==> src/rtl/serial_sub_pkg.sv <==
// rtl/serial_sub_pkg.sv - shared types and sizing helper for the bit-serial subtractor
package serial_sub_pkg;

   typedef enum logic [1:0] {
      IDLE = 2'd0,
      RUN  = 2'd1,
      DONE = 2'd2
   } state_t;

   // One spare bit so the bit index can hold WIDTH itself without wrapping.
   function automatic int idx_width(input int width);
      return $clog2(width) + 1;
   endfunction

endpackage

==> src/rtl/full_subtractor.sv <==
// rtl/full_subtractor.sv - single-bit combinational full subtractor cell
module full_subtractor (
   input  logic a,
   input  logic b,
   input  logic bin,
   output logic diff,
   output logic bout
);

   assign diff = a ^ b ^ bin;
   assign bout = (~a & b) | (~(a ^ b) & bin);

endmodule

==> src/rtl/serial_ripple_subtractor.sv <==
// rtl/serial_ripple_subtractor.sv - LSB-first bit-serial a-b-bin with valid/ready; optional SERIAL_SUB_OVF_EN adds ovf
module serial_ripple_subtractor
   import serial_sub_pkg::*;
#(
   parameter int WIDTH = 4
) (
   input  logic             clk,
   input  logic             rst_n,
   input  logic             in_valid,
   output logic             in_ready,
   input  logic [WIDTH-1:0] a,
   input  logic [WIDTH-1:0] b,
   input  logic             bin,
   output logic             out_valid,
   input  logic             out_ready,
   output logic [WIDTH-1:0] diff,
`ifdef SERIAL_SUB_OVF_EN
   output logic             ovf,
`endif
   output logic             bout
);

   localparam int IDX_W = idx_width(WIDTH);
   localparam logic [IDX_W-1:0] LAST_IDX = IDX_W'(WIDTH - 1);

   state_t           state;
   logic [WIDTH-1:0] a_sh;
   logic [WIDTH-1:0] b_sh;
   logic             br;
   logic [IDX_W-1:0] idx;
   logic             cell_d;
   logic             cell_bo;

`ifdef SERIAL_SUB_OVF_EN
   // Operand sign bits are shifted out during RUN, so keep a copy for the overflow test.
   logic a_msb;
   logic b_msb;
`endif

   full_subtractor u_cell (
      .a    (a_sh[0]),
      .b    (b_sh[0]),
      .bin  (br),
      .diff (cell_d),
      .bout (cell_bo)
   );

   always_ff @(posedge clk or negedge rst_n) begin
      if (!rst_n) begin
         state     <= IDLE;
         in_ready  <= 1'b1;
         out_valid <= 1'b0;
         diff      <= '0;
         bout      <= 1'b0;
         a_sh      <= '0;
         b_sh      <= '0;
         br        <= 1'b0;
         idx       <= '0;
`ifdef SERIAL_SUB_OVF_EN
         a_msb     <= 1'b0;
         b_msb     <= 1'b0;
         ovf       <= 1'b0;
`endif
      end else begin
         case (state)
            IDLE: begin
               if (in_valid && in_ready) begin
                  a_sh     <= a;
                  b_sh     <= b;
                  br       <= bin;
                  idx      <= '0;
                  in_ready <= 1'b0;
                  state    <= RUN;
`ifdef SERIAL_SUB_OVF_EN
                  a_msb    <= a[WIDTH-1];
                  b_msb    <= b[WIDTH-1];
`endif
               end
            end

            RUN: begin
               // Result enters at the MSB so bit 0 reaches diff[0] after WIDTH shifts.
               diff <= {cell_d, diff[WIDTH-1:1]};
               a_sh <= a_sh >> 1;
               b_sh <= b_sh >> 1;
               br   <= cell_bo;
               idx  <= idx + 1'b1;
               if (idx == LAST_IDX) begin
                  bout      <= cell_bo;
                  out_valid <= 1'b1;
                  state     <= DONE;
`ifdef SERIAL_SUB_OVF_EN
                  ovf       <= (a_msb != b_msb) && (cell_d != a_msb);
`endif
               end
            end

            DONE: begin
               if (out_ready) begin
                  out_valid <= 1'b0;
                  in_ready  <= 1'b1;
                  state     <= IDLE;
               end
            end

            default: begin
               state     <= IDLE;
               in_ready  <= 1'b1;
               out_valid <= 1'b0;
            end
         endcase
      end
   end

endmodule

==> config.mk <==
export PLATFORM = ihp-sg13g2
export DESIGN_NAME = serial_ripple_subtractor
export DESIGN_NICKNAME = d
export VERILOG_FILES = /design/src/rtl/serial_sub_pkg.sv /design/src/rtl/full_subtractor.sv /design/src/rtl/serial_ripple_subtractor.sv
export SDC_FILE = /design/constraint.sdc
export NUM_CORES = 1
export LEC_CHECK = 0
export BUFFER_PORTS_ARGS = -buffer_cell sg13g2_buf_2
export CAP_MARGIN = 15
export CORE_AREA = 17 17 80 83
export CTS_BUF_LIST = sg13g2_buf_8
export DETAILED_ROUTE_END_ITERATION = 8
export DIE_AREA = 0 0 97 100
export PLACE_DENSITY = 0.77
export REMOVE_ABC_BUFFERS = 1
export SLEW_MARGIN = 30
export SYNTH_ARGS = -nofsm -noshare
export SYNTH_HDL_FRONTEND = slang
export SYNTH_HIERARCHICAL = 1
export SYNTH_SLANG_ARGS = --single-unit
==> constraint.sdc <==
create_clock -name clk -period 2 [get_ports clk]
set_clock_uncertainty 0.2 [all_clocks]
set_input_delay 0.4 -clock clk [delete_from_list [all_inputs] [get_ports clk]]
set_output_delay 0.4 -clock clk [all_outputs]
set_load 0.02 [all_outputs]
Word-level counts from Yosys, hierarchy flattened --
Cells that the tools add are included.
Word-level totals: memories 0, memory bits (writable) 0, logic and storage cells 51, ROM bits 0, input port bits 13, bits in latches 0, register bits 21, output and inout port bits 7
Cells by class: mux-type cells 18, bitwise logic cells 9, reduce and logical (&&, ||, !) cells 8, div/mod/pow operators 0, $add $sub $neg 1, order comparisons 0, multipliers 0, equal/unequal tests 6, shifts and indexed selects 0
Operators with widths (number):
- $pmux 4 s2 | 2
- $reduce_and 3->1 | 3
- $mux 4 | 2
- $mux 2 | 3
- $ne 2x2->1 const B | 3
- $pmux 1 s3 | 2
- $pmux 2 s3 | 1
- $pmux 3 s2 | 1
- $mux 1 | 5
- $not 1->1 | 4
- $reduce_and 2->1 | 2
- $add 3x1->3 const B | 1
- $eq 3x2->1 const B | 1
- $mux 3 | 1
- $and 1x1->1 | 2
- $eq 2x1->1 const B | 1
- $eq 2x2->1 const B | 1
- $logic_not 2->1 | 1
- $pmux 1 s2 | 1
- $reduce_bool 2->1 | 1
- $xor 1x1->1 | 2
- $logic_and 1x1->1 | 1
- $or 1x1->1 | 1

Logic depth before layout (Yosys ltp) --
Gate-level depths: netlist of run 1.
word-level depth 5, depth in mapped cells 4, mapped depth without buffers 4

Hierarchy --
The synthesis of run 1 kept the hierarchy.
By module, submodules not included:
- serial_ripple_subtractor | cells each 76, area each 1730.9 sq um, instances 1, sequential area each 1028.8 sq um
- full_subtractor | cells each 5, area each 52.6 sq um, instances 1, sequential area each 0.0 sq um

Worst setup path after synthesis of run 1 --
Ideal clock, no wire load.
kind in2reg, start point input port in_valid, end point register b_sh[0], arrival time 0.830 ns, buffers on the path 1, library setup time 0.122 ns, stages on the path 4, path slack 0.848 ns, data required time 1.678 ns, path through nand2b_1 a21oi_1 buf_2 mux2_1
Between the ends: word-level cells in the longest chain between the ends 3
RTL lines:
- start, declared | RTL line serial_ripple_subtractor.sv:9 | input logic in_valid,
- $logic_and 1x1->1 | RTL line serial_ripple_subtractor.sv:67 | if (in_valid && in_ready) begin
- $ne 2x2->1 (no line)
- $reduce_and 2->1 (no line)
- end signal, assigned | RTL line serial_ripple_subtractor.sv:85 | b_sh <= b_sh >> 1;
- end, declared | RTL line serial_ripple_subtractor.sv:28 | logic [WIDTH-1:0] b_sh;
Every way passes these cells. A chain may end at the register's enable or synchronous reset.

Worst setup path after layout of run 1 --
start point input port in_valid, end point register b_sh[2]
Same word-level chain as after synthesis.

==> results of run 1 <==
## synthesized netlist by cell type
library cell	number	area [um^2]
nor2_1	3	21.8
nand2b_1	1	9.07
buf_2	1	9.07
o21ai_1	6	54.4
xnor2_1	2	29.0
nor3_1	1	9.07
a21oi_1	1	9.07
nand3_1	2	18.1
a21o_1	5	63.5
nand2b_2	1	14.5
mux2_1	13	236
mux2_2	6	120
inv_1	5	27.2
and2_1	1	9.07
nor2b_1	3	27.2
nand2_1	5	36.3
dfrbpq_1	21	1030
buf_8	1	23.6
nor3_2	1	16.3
a22oi_1	2	21.7
## power by group through the flow
stage / clock network [mW] / registers, mW / logic, mW
finish: 0.297 / 0.915 / 0.439
global route: 0.327 / 0.934 / 0.479
CTS: 0.304 / 0.918 / 0.444
detailed placement: 0 / 0.922 / 0.442
global placement: 0 / 0.918 / 0.431
floorplan: 0 / 0.932 / 0.303
## worst min path at each step
stage / startpoint / endpoint / slack (ns) / cells past startpoint
2_1_floorplan: a_sh[3]$_DFFE_PN0P_ / a_sh[3]$_DFFE_PN0P_ / 0.08 / 2
3_3_place_gp: a_sh[3]$_DFFE_PN0P_ / a_sh[3]$_DFFE_PN0P_ / 0.09 / 2
3_5_place_dp: b_sh[3]$_DFFE_PN0P_ / b_sh[3]$_DFFE_PN0P_ / 0.09 / 2
4_1_cts: a_sh[3]$_DFFE_PN0P_ / a_sh[3]$_DFFE_PN0P_ / 0.10 / 2
5_1_grt: b_sh[3]$_DFFE_PN0P_ / b_sh[3]$_DFFE_PN0P_ / 0.11 / 2
6_report: a_sh[3]$_DFFE_PN0P_ / a_sh[3]$_DFFE_PN0P_ / 0.1 / 2
## layer usage
layer   routed length [um]  global-route usage, %
Metal2                1420                   12.0
Metal4                  24                      0
Metal3                1290                   7.03
Metal5                   0                      0
## sequential cells by signal, summed over array words and instances (netlist names)
register / cells
in_ready: 1
idx: 3
bout: 1
br: 1
a_sh: 4
out_valid: 1
state: 2
b_sh: 4
diff: 4
## cell families after synthesis
| logic type | after synthesis | synth area share, % |
|---|---|---|
| buffers and inverters | 7 | 3.36 |
| AND/OR/NAND/NOR | 18 | 9.05 |
| AO/OA/AOI/OAI | 14 | 8.34 |
| multiplexers | 19 | 19.9 |
| flip-flops | 21 | 57.7 |
| XOR/XNOR | 2 | 1.63 |
## final cells by class
cell class / count / area, um^2
Timing Repair Buffer: 24 / 209
Sequential cell: 21 / 1030
Clock buffer: 5 / 118
Fill cell: 218 / 1680
Clock inverter: 3 / 16.3
Inverter: 5 / 27.2
Multi-Input combinational cell: 53 / 695
## per-stage QoR
stage | area, um^2 | std cells | hold slack, ns | util [%]
CTS | 2090 | 111 | 0.102 | 55.5
global placement | 1960 | 103 | 0.0897 | 51.9
finish | 2090 | 111 | 0.100 | 55.5
floorplan | 1750 | 79 | 0.0761 | -
global route | 2090 | 111 | 0.114 | 55.5
detailed placement | 1960 | 103 | 0.0942 | 51.9
## worst max-delay path: stages
cell	delay (ns)
buf_2	0.06
nand2b_1	0.05
a21oi_1	0.21
buf_1	0.22
mux2_1	0.19
==> key figures, run 1 <==
Synth
  – Yosys warning count: 4
  – Sequential area share after synthesis: 57.7%
  – Count of cell types in the netlist: 20
  – FF+latch count, synth: 21
  – Cells after synthesis: 81
  – Mean Syn Cell Area: 22.0 um^2
  – Synthesized area: 1780 um^2

Timing
  – Final period util: 65.1%
  – Setup tns final: 0 ns
  – Pins over their fanout limit: 0
  – Final hold vios: 0
  – Setup violations, final: 0
  – Max-slew violations: 0
  – PnR worst setup slack: 0.697 ns
  – Max Fclk: 0.768 GHz
  – Slew @ Worst Pin: 0.235 ns
  – RSZ-0062 raised after global routing: no
  – Final worst path period need: 1.30 ns
  – Max-slew headroom: 90.6%

Clock tree
  – H-tree depth: 2
  – Clock root cell: buf_8
  – Clock-pin transition on the worst setup and hold timing paths: 0.03 ns
  – CTS resizes: 0
  – Post-CTS Hold Fix Bufs: 0
  – Post-CTS Setup Repair Bufs: 0
  – CTS tree: done
  – Clock buffer count from CTS: 5
  – Sink Count: 21
  – Worst skew pair latency: 0.14 ns
  – CTS max path bufs: 2

GRT
  – Pin count of the biggest net entering global routing: 9
  – Antenna violations before repair: 0
  – Total gr overflow: 0
  – Number of global-route vias before repair: 668
  – All-Layer GR Usage: 4.58%
  – First-pass GRT wire length: 4.42 mm

Floorplanning
  – Top-level I/O count: 20
  – Tap cells: 0
  – Die width: 97 um
  – Num rows: 16
  – Initial Utilization: 47.3%
  – Die Ht: 100 um
  – Die area: 9700 um^2
  – Core area: 3770 um^2

Critical path
  – CP max FO: 6
  – Worst setup SP type: primary input
  – Worst R2R Start: state[1]$_DFFE_PN0P_
  – Flop-to-flop setup slack: 0.73 ns
  – Crit path capture type: flop
  – Critical Path Source: in_valid
  – Reg2Reg Depth: 4
  – Worst setup path class: primary input to flop
  – Arrival time worst endpoint: 1.13 ns
  – RR Endpoint: b_sh[0]$_DFFE_PN0P_
  – Worst setup endpoint: b_sh[2]$_DFFE_PN0P_
  – WP data required: 1.82 ns

Worst hold path
  – Min-Delay Path Class: flop to flop

Layout
  – Ant diodes: 0
  – Proportion of layout cells with a drive suffix above 1: 28.8%
  – Commonest non-fill, non-tap cell in the layout: dfrbpq_1
  – Area Overhead vs Synth: 17.4%
  – Commonest non-fill, non-tap cells in the layout: dfrbpq_1 (21), buf_2 (19), mux2_1 (13), inv_1 (8)
  – Final net count: 123

Place
  – Setup WS pre-CTS: 0.549 ns
  – Port buffer count: 19
  – Routability Congestion: 0.481
  – Post-DP HPWL: 2.08 mm

Run
  – Max Cap Violations: 0

Power
  – Sw frac: 22.8%
  – Clock power frac: 18.0%
  – Combinational power share: 26.6%
  – Sequential group share of total power: 55.4%
  – Switching pwr: 376 uW
  – P_int: 1.27 mW
  – Static Leakage: 116 nW
  – Peak supply drop: 2830 uV
  – Power consumption: 1.65 mW
  – Pwr dens: 789 nW/um^2

Route
  – Post-route DRC: 0
  – TritonRoute pass-1 iters: 4
  – Routed wire length per instance: 24.6 um
  – Initial drt markers: 29
  – WL final: 2.73 mm
  – Via/cell ratio: 5.85
  – Post-route ant nets: 0
  – Total number of vias: 649

Outcome
  – Status: complete, no violations
(Power assumes the default switching activity.)
==> run 2, diff against run 1 <==
--- a/config.mk
+++ b/config.mk
@@ -11,7 +11,7 @@
 export CTS_BUF_LIST = sg13g2_buf_8
 export DETAILED_ROUTE_END_ITERATION = 8
 export DIE_AREA = 0 0 97 100
-export PLACE_DENSITY = 0.77
+export PLACE_DENSITY = 0.8
 export REMOVE_ABC_BUFFERS = 1
 export SLEW_MARGIN = 30
 export SYNTH_ARGS = -nofsm -noshare
==> constraint.sdc (replaced) <==
create_clock -name clk -period 1.15 [get_ports clk]
set_clock_uncertainty 0.2 [all_clocks]
set_input_delay 0.23 -clock clk [delete_from_list [all_inputs] [get_ports clk]]
set_output_delay 0.23 -clock clk [all_outputs]
set_load 0.02 [all_outputs]
==> run 2 against run 1 <==
Effect of this change:
- non-clock buffer count up 5
- sequential cell count unchanged
- setup slack lost 0.61 ns
- count of clock-buffer cells in the layout stayed put
- hold slack worse by 0.047 ns
- final cell count grew 4.5%
- routed wire length up 2.5%
- die area unchanged
- core utilization grew 1.1 points
- sequential share of layout area fell by 0.96 points
==> key figures, run 2 (synthesized netlist as in run 1, its figures left out) <==
Power
  – Peak supply drop: 8070 uV (+190%)
  – Switching pwr: 669 uW (+78%)
  – Pwr dens: 1360 nW/um^2 (+73%)
  – Static Leakage: 116 nW (+0.67%)
  – Sequential group share of total power: 54.8% (-0.6 points)
  – Clock power frac: 17.8% (-0.2 points)
  – Power consumption: 2.91 mW (+76%)
  – Combinational power share: 27.4% (+0.8 points)
  – Sw frac: 23.0% (+0.22 points)
  – P_int: 2.24 mW (+76%)

Clock tree
  – Post-CTS Setup Repair Bufs: 0 (unchanged)
  – Sink Count: 21 (unchanged)
  – Worst skew pair latency: 0.14 ns (about the same)
  – Clock-pin transition on the worst setup and hold timing paths: 0.03 ns (about the same)
  – Clock buffer count from CTS: 5 (unchanged)
  – Clock root cell: buf_8
  – H-tree depth: 2 (unchanged)
  – CTS max path bufs: 2 (unchanged)
  – CTS tree: done
  – CTS resizes: 0 (unchanged)
  – Post-CTS Hold Fix Bufs: 0 (unchanged)

GRT
  – All-Layer GR Usage: 4.68% (+0.10 points)
  – Antenna violations before repair: 0 (unchanged)
  – Pin count of the biggest net entering global routing: 9 (unchanged)
  – Total gr overflow: 0 (unchanged)
  – Number of global-route vias before repair: 694 (+3.9%)
  – First-pass GRT wire length: 4.60 mm (+4.1%)

Floorplanning
  – Num rows: 16 (unchanged)
  – Top-level I/O count: 20 (unchanged)
  – Tap cells: 0 (unchanged)
  – Core area: 3770 um^2 (unchanged)
  – Die area: 9700 um^2 (unchanged)
  – Initial Utilization: 47.3% (unchanged)
  – Die width: 97 um (unchanged)
  – Die Ht: 100 um (unchanged)

Worst hold path
  – Min-Delay Path Class: primary input to flop
  – Worst min-delay path endpoint: b_sh[3]$_DFFE_PN0P_
  – Hold Startpoint: b[3]
  – Hold-critical path depth: 3 (+1)

Route
  – TritonRoute pass-1 iters: 4 (unchanged)
  – WL final: 2.80 mm (+2.5%)
  – Routed wire length per instance: 24.1 um (-1.9%)
  – Initial drt markers: 66 (+130%)
  – Via/cell ratio: 5.78 (-1.2%)
  – Metal2 wire length: 1.50 mm (+5.9%)
  – Post-route DRC: 0 (unchanged)
  – Total number of vias: 670 (+3.2%)
  – Metal3 WL: 1.22 mm (-5.0%)
  – Metal4 WL: 74 um (+210%)
  – Post-route ant nets: 0 (unchanged)

Critical path
  – Flop-to-flop setup slack: 0.09 ns (-0.64 ns)
  – Crit path capture type: flop
  – Worst setup path class: flop to flop
  – Reg2Reg Depth: 4 (unchanged)
  – RR Endpoint: b_sh[2]$_DFFE_PN0P_
  – CP max FO: 8 (+2)
  – Worst setup SP type: flop
  – WP data required: 0.97 ns (-0.85 ns)
  – Arrival time worst endpoint: 0.89 ns (-0.24 ns)
  – Worst R2R Start: state[0]$_DFFE_PN0P_

Place
  – Routability Congestion: 0.473 (-1.6%)
  – Dpl cells: 108 (+4.9%)
  – Post-DP HPWL: 2.19 mm (+5.3%)
  – Port buffer count: 19 (unchanged)

Timing
  – Setup violations, final: 0 (unchanged)
  – RSZ-0062 raised after global routing: no
  – Slew @ Worst Pin: 0.215 ns (-0.0198 ns)
  – Max-slew headroom: 91.4% (+0.79 points)
  – Max Fclk: 0.939 GHz
  – Final hold slack: 0.0525 ns (-0.0475 ns)
  – Final hold vios: 0 (unchanged)
  – Final worst path period need: 1.06 ns
  – Pins over their fanout limit: 0 (unchanged)
  – Max-slew violations: 0 (unchanged)
  – Final period util: 92.6%

Layout
  – Final net count: 128 (+4.1%)
  – Layout Cells excl Fill: 116 (+4.5%)
  – Largest regs: a_sh: 4 flops, b_sh: 4 flops, diff: 4 flops
  – Area Overhead vs Synth: 19.7%
  – FILL cells: 201 (-7.8%)
  – Commonest non-fill, non-tap cells in the layout: buf_2 (22), dfrbpq_1 (21), mux2_1 (13), inv_1 (8), buf_1 (7)
  – Proportion of layout cells with a drive suffix above 1: 30.2% (+1.3 points)
  – Commonest non-fill, non-tap cell in the layout: buf_2
  – Ant diodes: 0 (unchanged)

Outcome
  – Status: complete, no violations

Run
  – Max Cap Violations: 0 (unchanged)
-- run 2: cell types whose count changed in the layout (fill, tap and decap cells not counted) --
cell | before | now
buf_2 | 19 | 22
buf_1 | 5 | 7
-- run 2: power by group through the flow --
stage               combinational [mW]  sequential, mW  clock [mW]
floorplan                        0.527            1.62           0
global placement                 0.779            1.59           0
detailed placement               0.802            1.60           0
CTS                              0.809            1.60       0.529
global route                     0.872            1.63       0.565
finish                           0.797            1.59       0.519
-- run 2: how the worst max path moves through the flow --
stage / end / slack [ns] / cells past startpoint / from
after detailed placement: br$_DFFE_PN0P_ / 0.07 / 5 / in_valid
after CTS: b_sh[0]$_DFFE_PN0P_ / 0.08 / 4 / state[0]$_DFFE_PN0P_
after floorplan: a_sh[0]$_DFFE_PN0P_ / -0.004 / 3 / in_valid
after global routing: b_sh[0]$_DFFE_PN0P_ / 0.02 / 4 / state[0]$_DFFE_PN0P_
final: b_sh[2]$_DFFE_PN0P_ / 0.09 / 4 / state[0]$_DFFE_PN0P_
after global placement: a_sh[2]$_DFFE_PN0P_ / 0.09 / 5 / in_valid
-- run 2: worst max-delay path, cell delays in order, from the launching register on --
cell	delay [ns]
dfrbpq_1	0.24
nand2b_2	0.09
buf_2	0.15
mux2_1	0.15
mux2_1	0.11
-- run 2: final cells by class --
type | count | area, um^2 | share of cell area (%)
clock buffers | 5 | 118 | 5.52
repair buffers | 29 | 250 | 11.7
clock inverters | 3 | 16.3 | 0.765
flip-flops and latches | 21 | 1030 | 48.2
inverters | 5 | 27.2 | 1.27
multi-input cells | 53 | 695 | 32.5
-- run 2: routing by layer --
layer,GRT usage [%],vias up,share of wire (%)
Metal1,-,368,-
Metal2,12.3,286,54
Metal3,7.14,16,44
Metal4,0.0533,0,2.6
Metal5,0,-,0
-- run 2: through the flow --
step	util [%]	setup WS, ns	TNS (ns)	area [um^2]
detailed placement	53.0	0.0680	0	2000
CTS	56.6	0.0763	0	2140
floorplan	-	-0.00361	-0.0253	1750
global route	56.6	0.0249	0	2140
global placement	53.0	0.0860	0	2000
finish	56.6	0.0854	0	2140
==> run 3, diff against run 2 <==
--- a/config.mk
+++ b/config.mk
@@ -5,13 +5,13 @@
 export SDC_FILE = /design/constraint.sdc
 export NUM_CORES = 1
 export LEC_CHECK = 0
-export BUFFER_PORTS_ARGS = -buffer_cell sg13g2_buf_2
 export CAP_MARGIN = 15
 export CORE_AREA = 17 17 80 83
 export CTS_BUF_LIST = sg13g2_buf_8
 export DETAILED_ROUTE_END_ITERATION = 8
 export DIE_AREA = 0 0 97 100
-export PLACE_DENSITY = 0.8
+export DONT_BUFFER_PORTS = 1
+export PLACE_DENSITY = 0.74
 export REMOVE_ABC_BUFFERS = 1
 export SLEW_MARGIN = 30
 export SYNTH_ARGS = -nofsm -noshare
==> run 3 against run 2 <==
Effect of this change:
- the flow now finishes with violations (hold timing)
- final cell count fell by 18%
- routed wire length decreased by 3.3%
- maximum frequency up 2.5%
- hold slack worse by 0.067 ns
==> key figures, run 3 (synthesized netlist as in run 1, its figures left out) <==
Timing
  – PnR worst setup slack: 0.111 ns (+0.0258 ns)
  – Final worst path period need: 1.04 ns (-0.0258 ns)
  – Setup violations, final: 0 (unchanged)
  – Setup tns final: 0 ns (unchanged)
  – Max-slew headroom: 91.0% (-0.37 points)
  – Final hold slack: -0.0147 ns (-0.0671 ns)
  – Slew @ Worst Pin: 0.224 ns (+0.00930 ns)
  – Max-slew violations: 0 (unchanged)
  – RSZ-0062 raised after global routing: no
  – Max Fclk: 0.963 GHz (+2.5%)
  – Final period util: 90.3% (-2.2 points)
  – Final hold vios: 21 (+21)
  – Pins over their fanout limit: 0 (unchanged)

Layout
  – Ant diodes: 0 (unchanged)
  – Commonest non-fill, non-tap cell in the layout: dfrbpq_1
  – Area Overhead vs Synth: 11.9%
  – Final net count: 107 (-16%)
  – Area of the multi-input gates: 695 um^2 (unchanged)
  – Commonest non-fill, non-tap cells in the layout: dfrbpq_1 (21), mux2_1 (13), inv_1 (8), buf_8 (7)
  – Layout Cells excl Fill: 95 (-18%)
  – Finished Cell Area: 2000 um^2 (-6.5%)
  – Core Util, Final: 52.9% (-3.7 points)
  – Register Area: 1030 um^2 (unchanged)
  – Largest regs: a_sh: 4 flops, b_sh: 4 flops, diff: 4 flops
  – FILL cells: 202 (+0.50%)
  – Proportion of layout cells with a drive suffix above 1: 16.8% (-13 points)

Clock tree
  – CTS tree: done
  – Sink Count: 21 (unchanged)
  – CTS max path bufs: 2 (unchanged)
  – Post-CTS Setup Repair Bufs: 0 (unchanged)
  – Clock-pin transition on the worst setup and hold timing paths: 0.03 ns (about the same)
  – Post-CTS Hold Fix Bufs: 2 (+2)
  – Clock buffer count from CTS: 5 (unchanged)
  – Worst skew pair latency: 0.14 ns (about the same)
  – CTS resizes: 0 (unchanged)
  – H-tree depth: 2 (unchanged)
  – Clock root cell: buf_8

Place
  – Routability Congestion: 0.488 (+3.0%)
  – Placed Instance Area: 1830 um^2 (-8.6%)
  – Setup WS pre-CTS: 0.116 ns (+0.0478 ns)
  – Dpl cells: 85 (-21%)
  – Post-DP HPWL: 2.05 mm (-6.5%)
  – Port buffer count: 0 (-19)

Power
  – Static Leakage: 125 nW (+7.4%)
  – Peak supply drop: 7570 uV (-6.2%)
  – Pwr dens: 1430 nW/um^2 (+5.3%)
  – Power consumption: 2.86 mW (-1.6%)

GRT
  – All-Layer GR Usage: 4.49% (-0.19 points)
  – Pin count of the biggest net entering global routing: 22 (+13)
  – Antenna violations before repair: 0 (unchanged)
  – Number of global-route vias before repair: 685 (-1.3%)
  – Total gr overflow: 0 (unchanged)
  – First-pass GRT wire length: 4.37 mm (-5.0%)

Floorplanning
  – Die width: 97 um (unchanged)
  – Die Ht: 100 um (unchanged)
  – Top-level I/O count: 20 (unchanged)
  – Num rows: 16 (unchanged)
  – Initial Utilization: 47.3% (unchanged)
  – Die area: 9700 um^2 (unchanged)
  – Tap cells: 0 (unchanged)
  – Core area: 3770 um^2 (unchanged)

Route
  – WL final: 2.71 mm (-3.3%)
  – TritonRoute pass-1 iters: 4 (unchanged)
  – Via/cell ratio: 6.17 (+6.8%)
  – Total number of vias: 586 (-13%)
  – Post-route ant nets: 0 (unchanged)
  – Post-route DRC: 0 (unchanged)
  – Routed wire length per instance: 28.5 um (+18%)
  – Initial drt markers: 38 (-42%)

Critical path
  – Worst setup path class: flop to flop
  – Crit path capture type: flop
  – WP data required: 0.97 ns (about the same)
  – CP max FO: 7 (-1)
  – Worst setup SP type: flop
  – Arrival time worst endpoint: 0.86 ns (-0.03 ns)

Outcome
  – Status: finished with violations
  – Failing checks: hold timing

Worst hold path
  – Min-Delay Path Class: primary input to asynchronous set/reset pin

Run
  – Max Cap Violations: 0 (unchanged)
[run 3: cell count changes in the layout (fill, tap and decap cells not counted), sizes merged]
cell / change
buf: -23
dlygate4sd3: +2
[run 3: power breakdown]
part	switching, mW	internal (mW)	total (mW)
Sequential	0.216	1.45	1.66
Clock	0.185	0.328	0.513
Combinational	0.238	0.449	0.687
[run 3: worst paths after layout]
kind | startpoint | endpoint | slack, ns | cells past startpoint
setup / recovery | state[1]$_DFFE_PN0P_ | diff[1]$_DFFE_PN0P_ | 0.11 | 4
hold reg to reg | a_sh[3]$_DFFE_PN0P_ | a_sh[3]$_DFFE_PN0P_ | 0.11 | 2
min in group clk | out_ready | state[1]$_DFFE_PN0P_ | 0.05 | 2
setup reg to reg | state[1]$_DFFE_PN0P_ | diff[1]$_DFFE_PN0P_ | 0.11 | 4
hold / removal | rst_n | idx[0]$_DFFE_PN0P_ | -0.01 | 0
max in group asynchronous | rst_n | b_sh[1]$_DFFE_PN0P_ | 0.74 | 0
[run 3: layout make-up]
cell class              instances  area share (%)
flip-flops and latches         21            51.5
multi-input cells              53            34.8
clock buffers                   5            5.91
repair buffers                  8            5.55
inverters                       5            1.36
clock inverters                 3           0.818
[run 3: worst max-delay path, stage by stage (launching register included)]
cell      delay, ns
dfrbpq_1       0.20
nand2b_2       0.13
buf_8          0.10
buf_2          0.10
mux2_2         0.19
[run 3: per-layer routing]
layer	global-route usage, %	up-vias	wire length [um]
Metal5	0	-	0
Metal4	0	0	28
Metal3	7.10	6	1180
Metal2	11.5	254	1500
Metal1	-	326	-
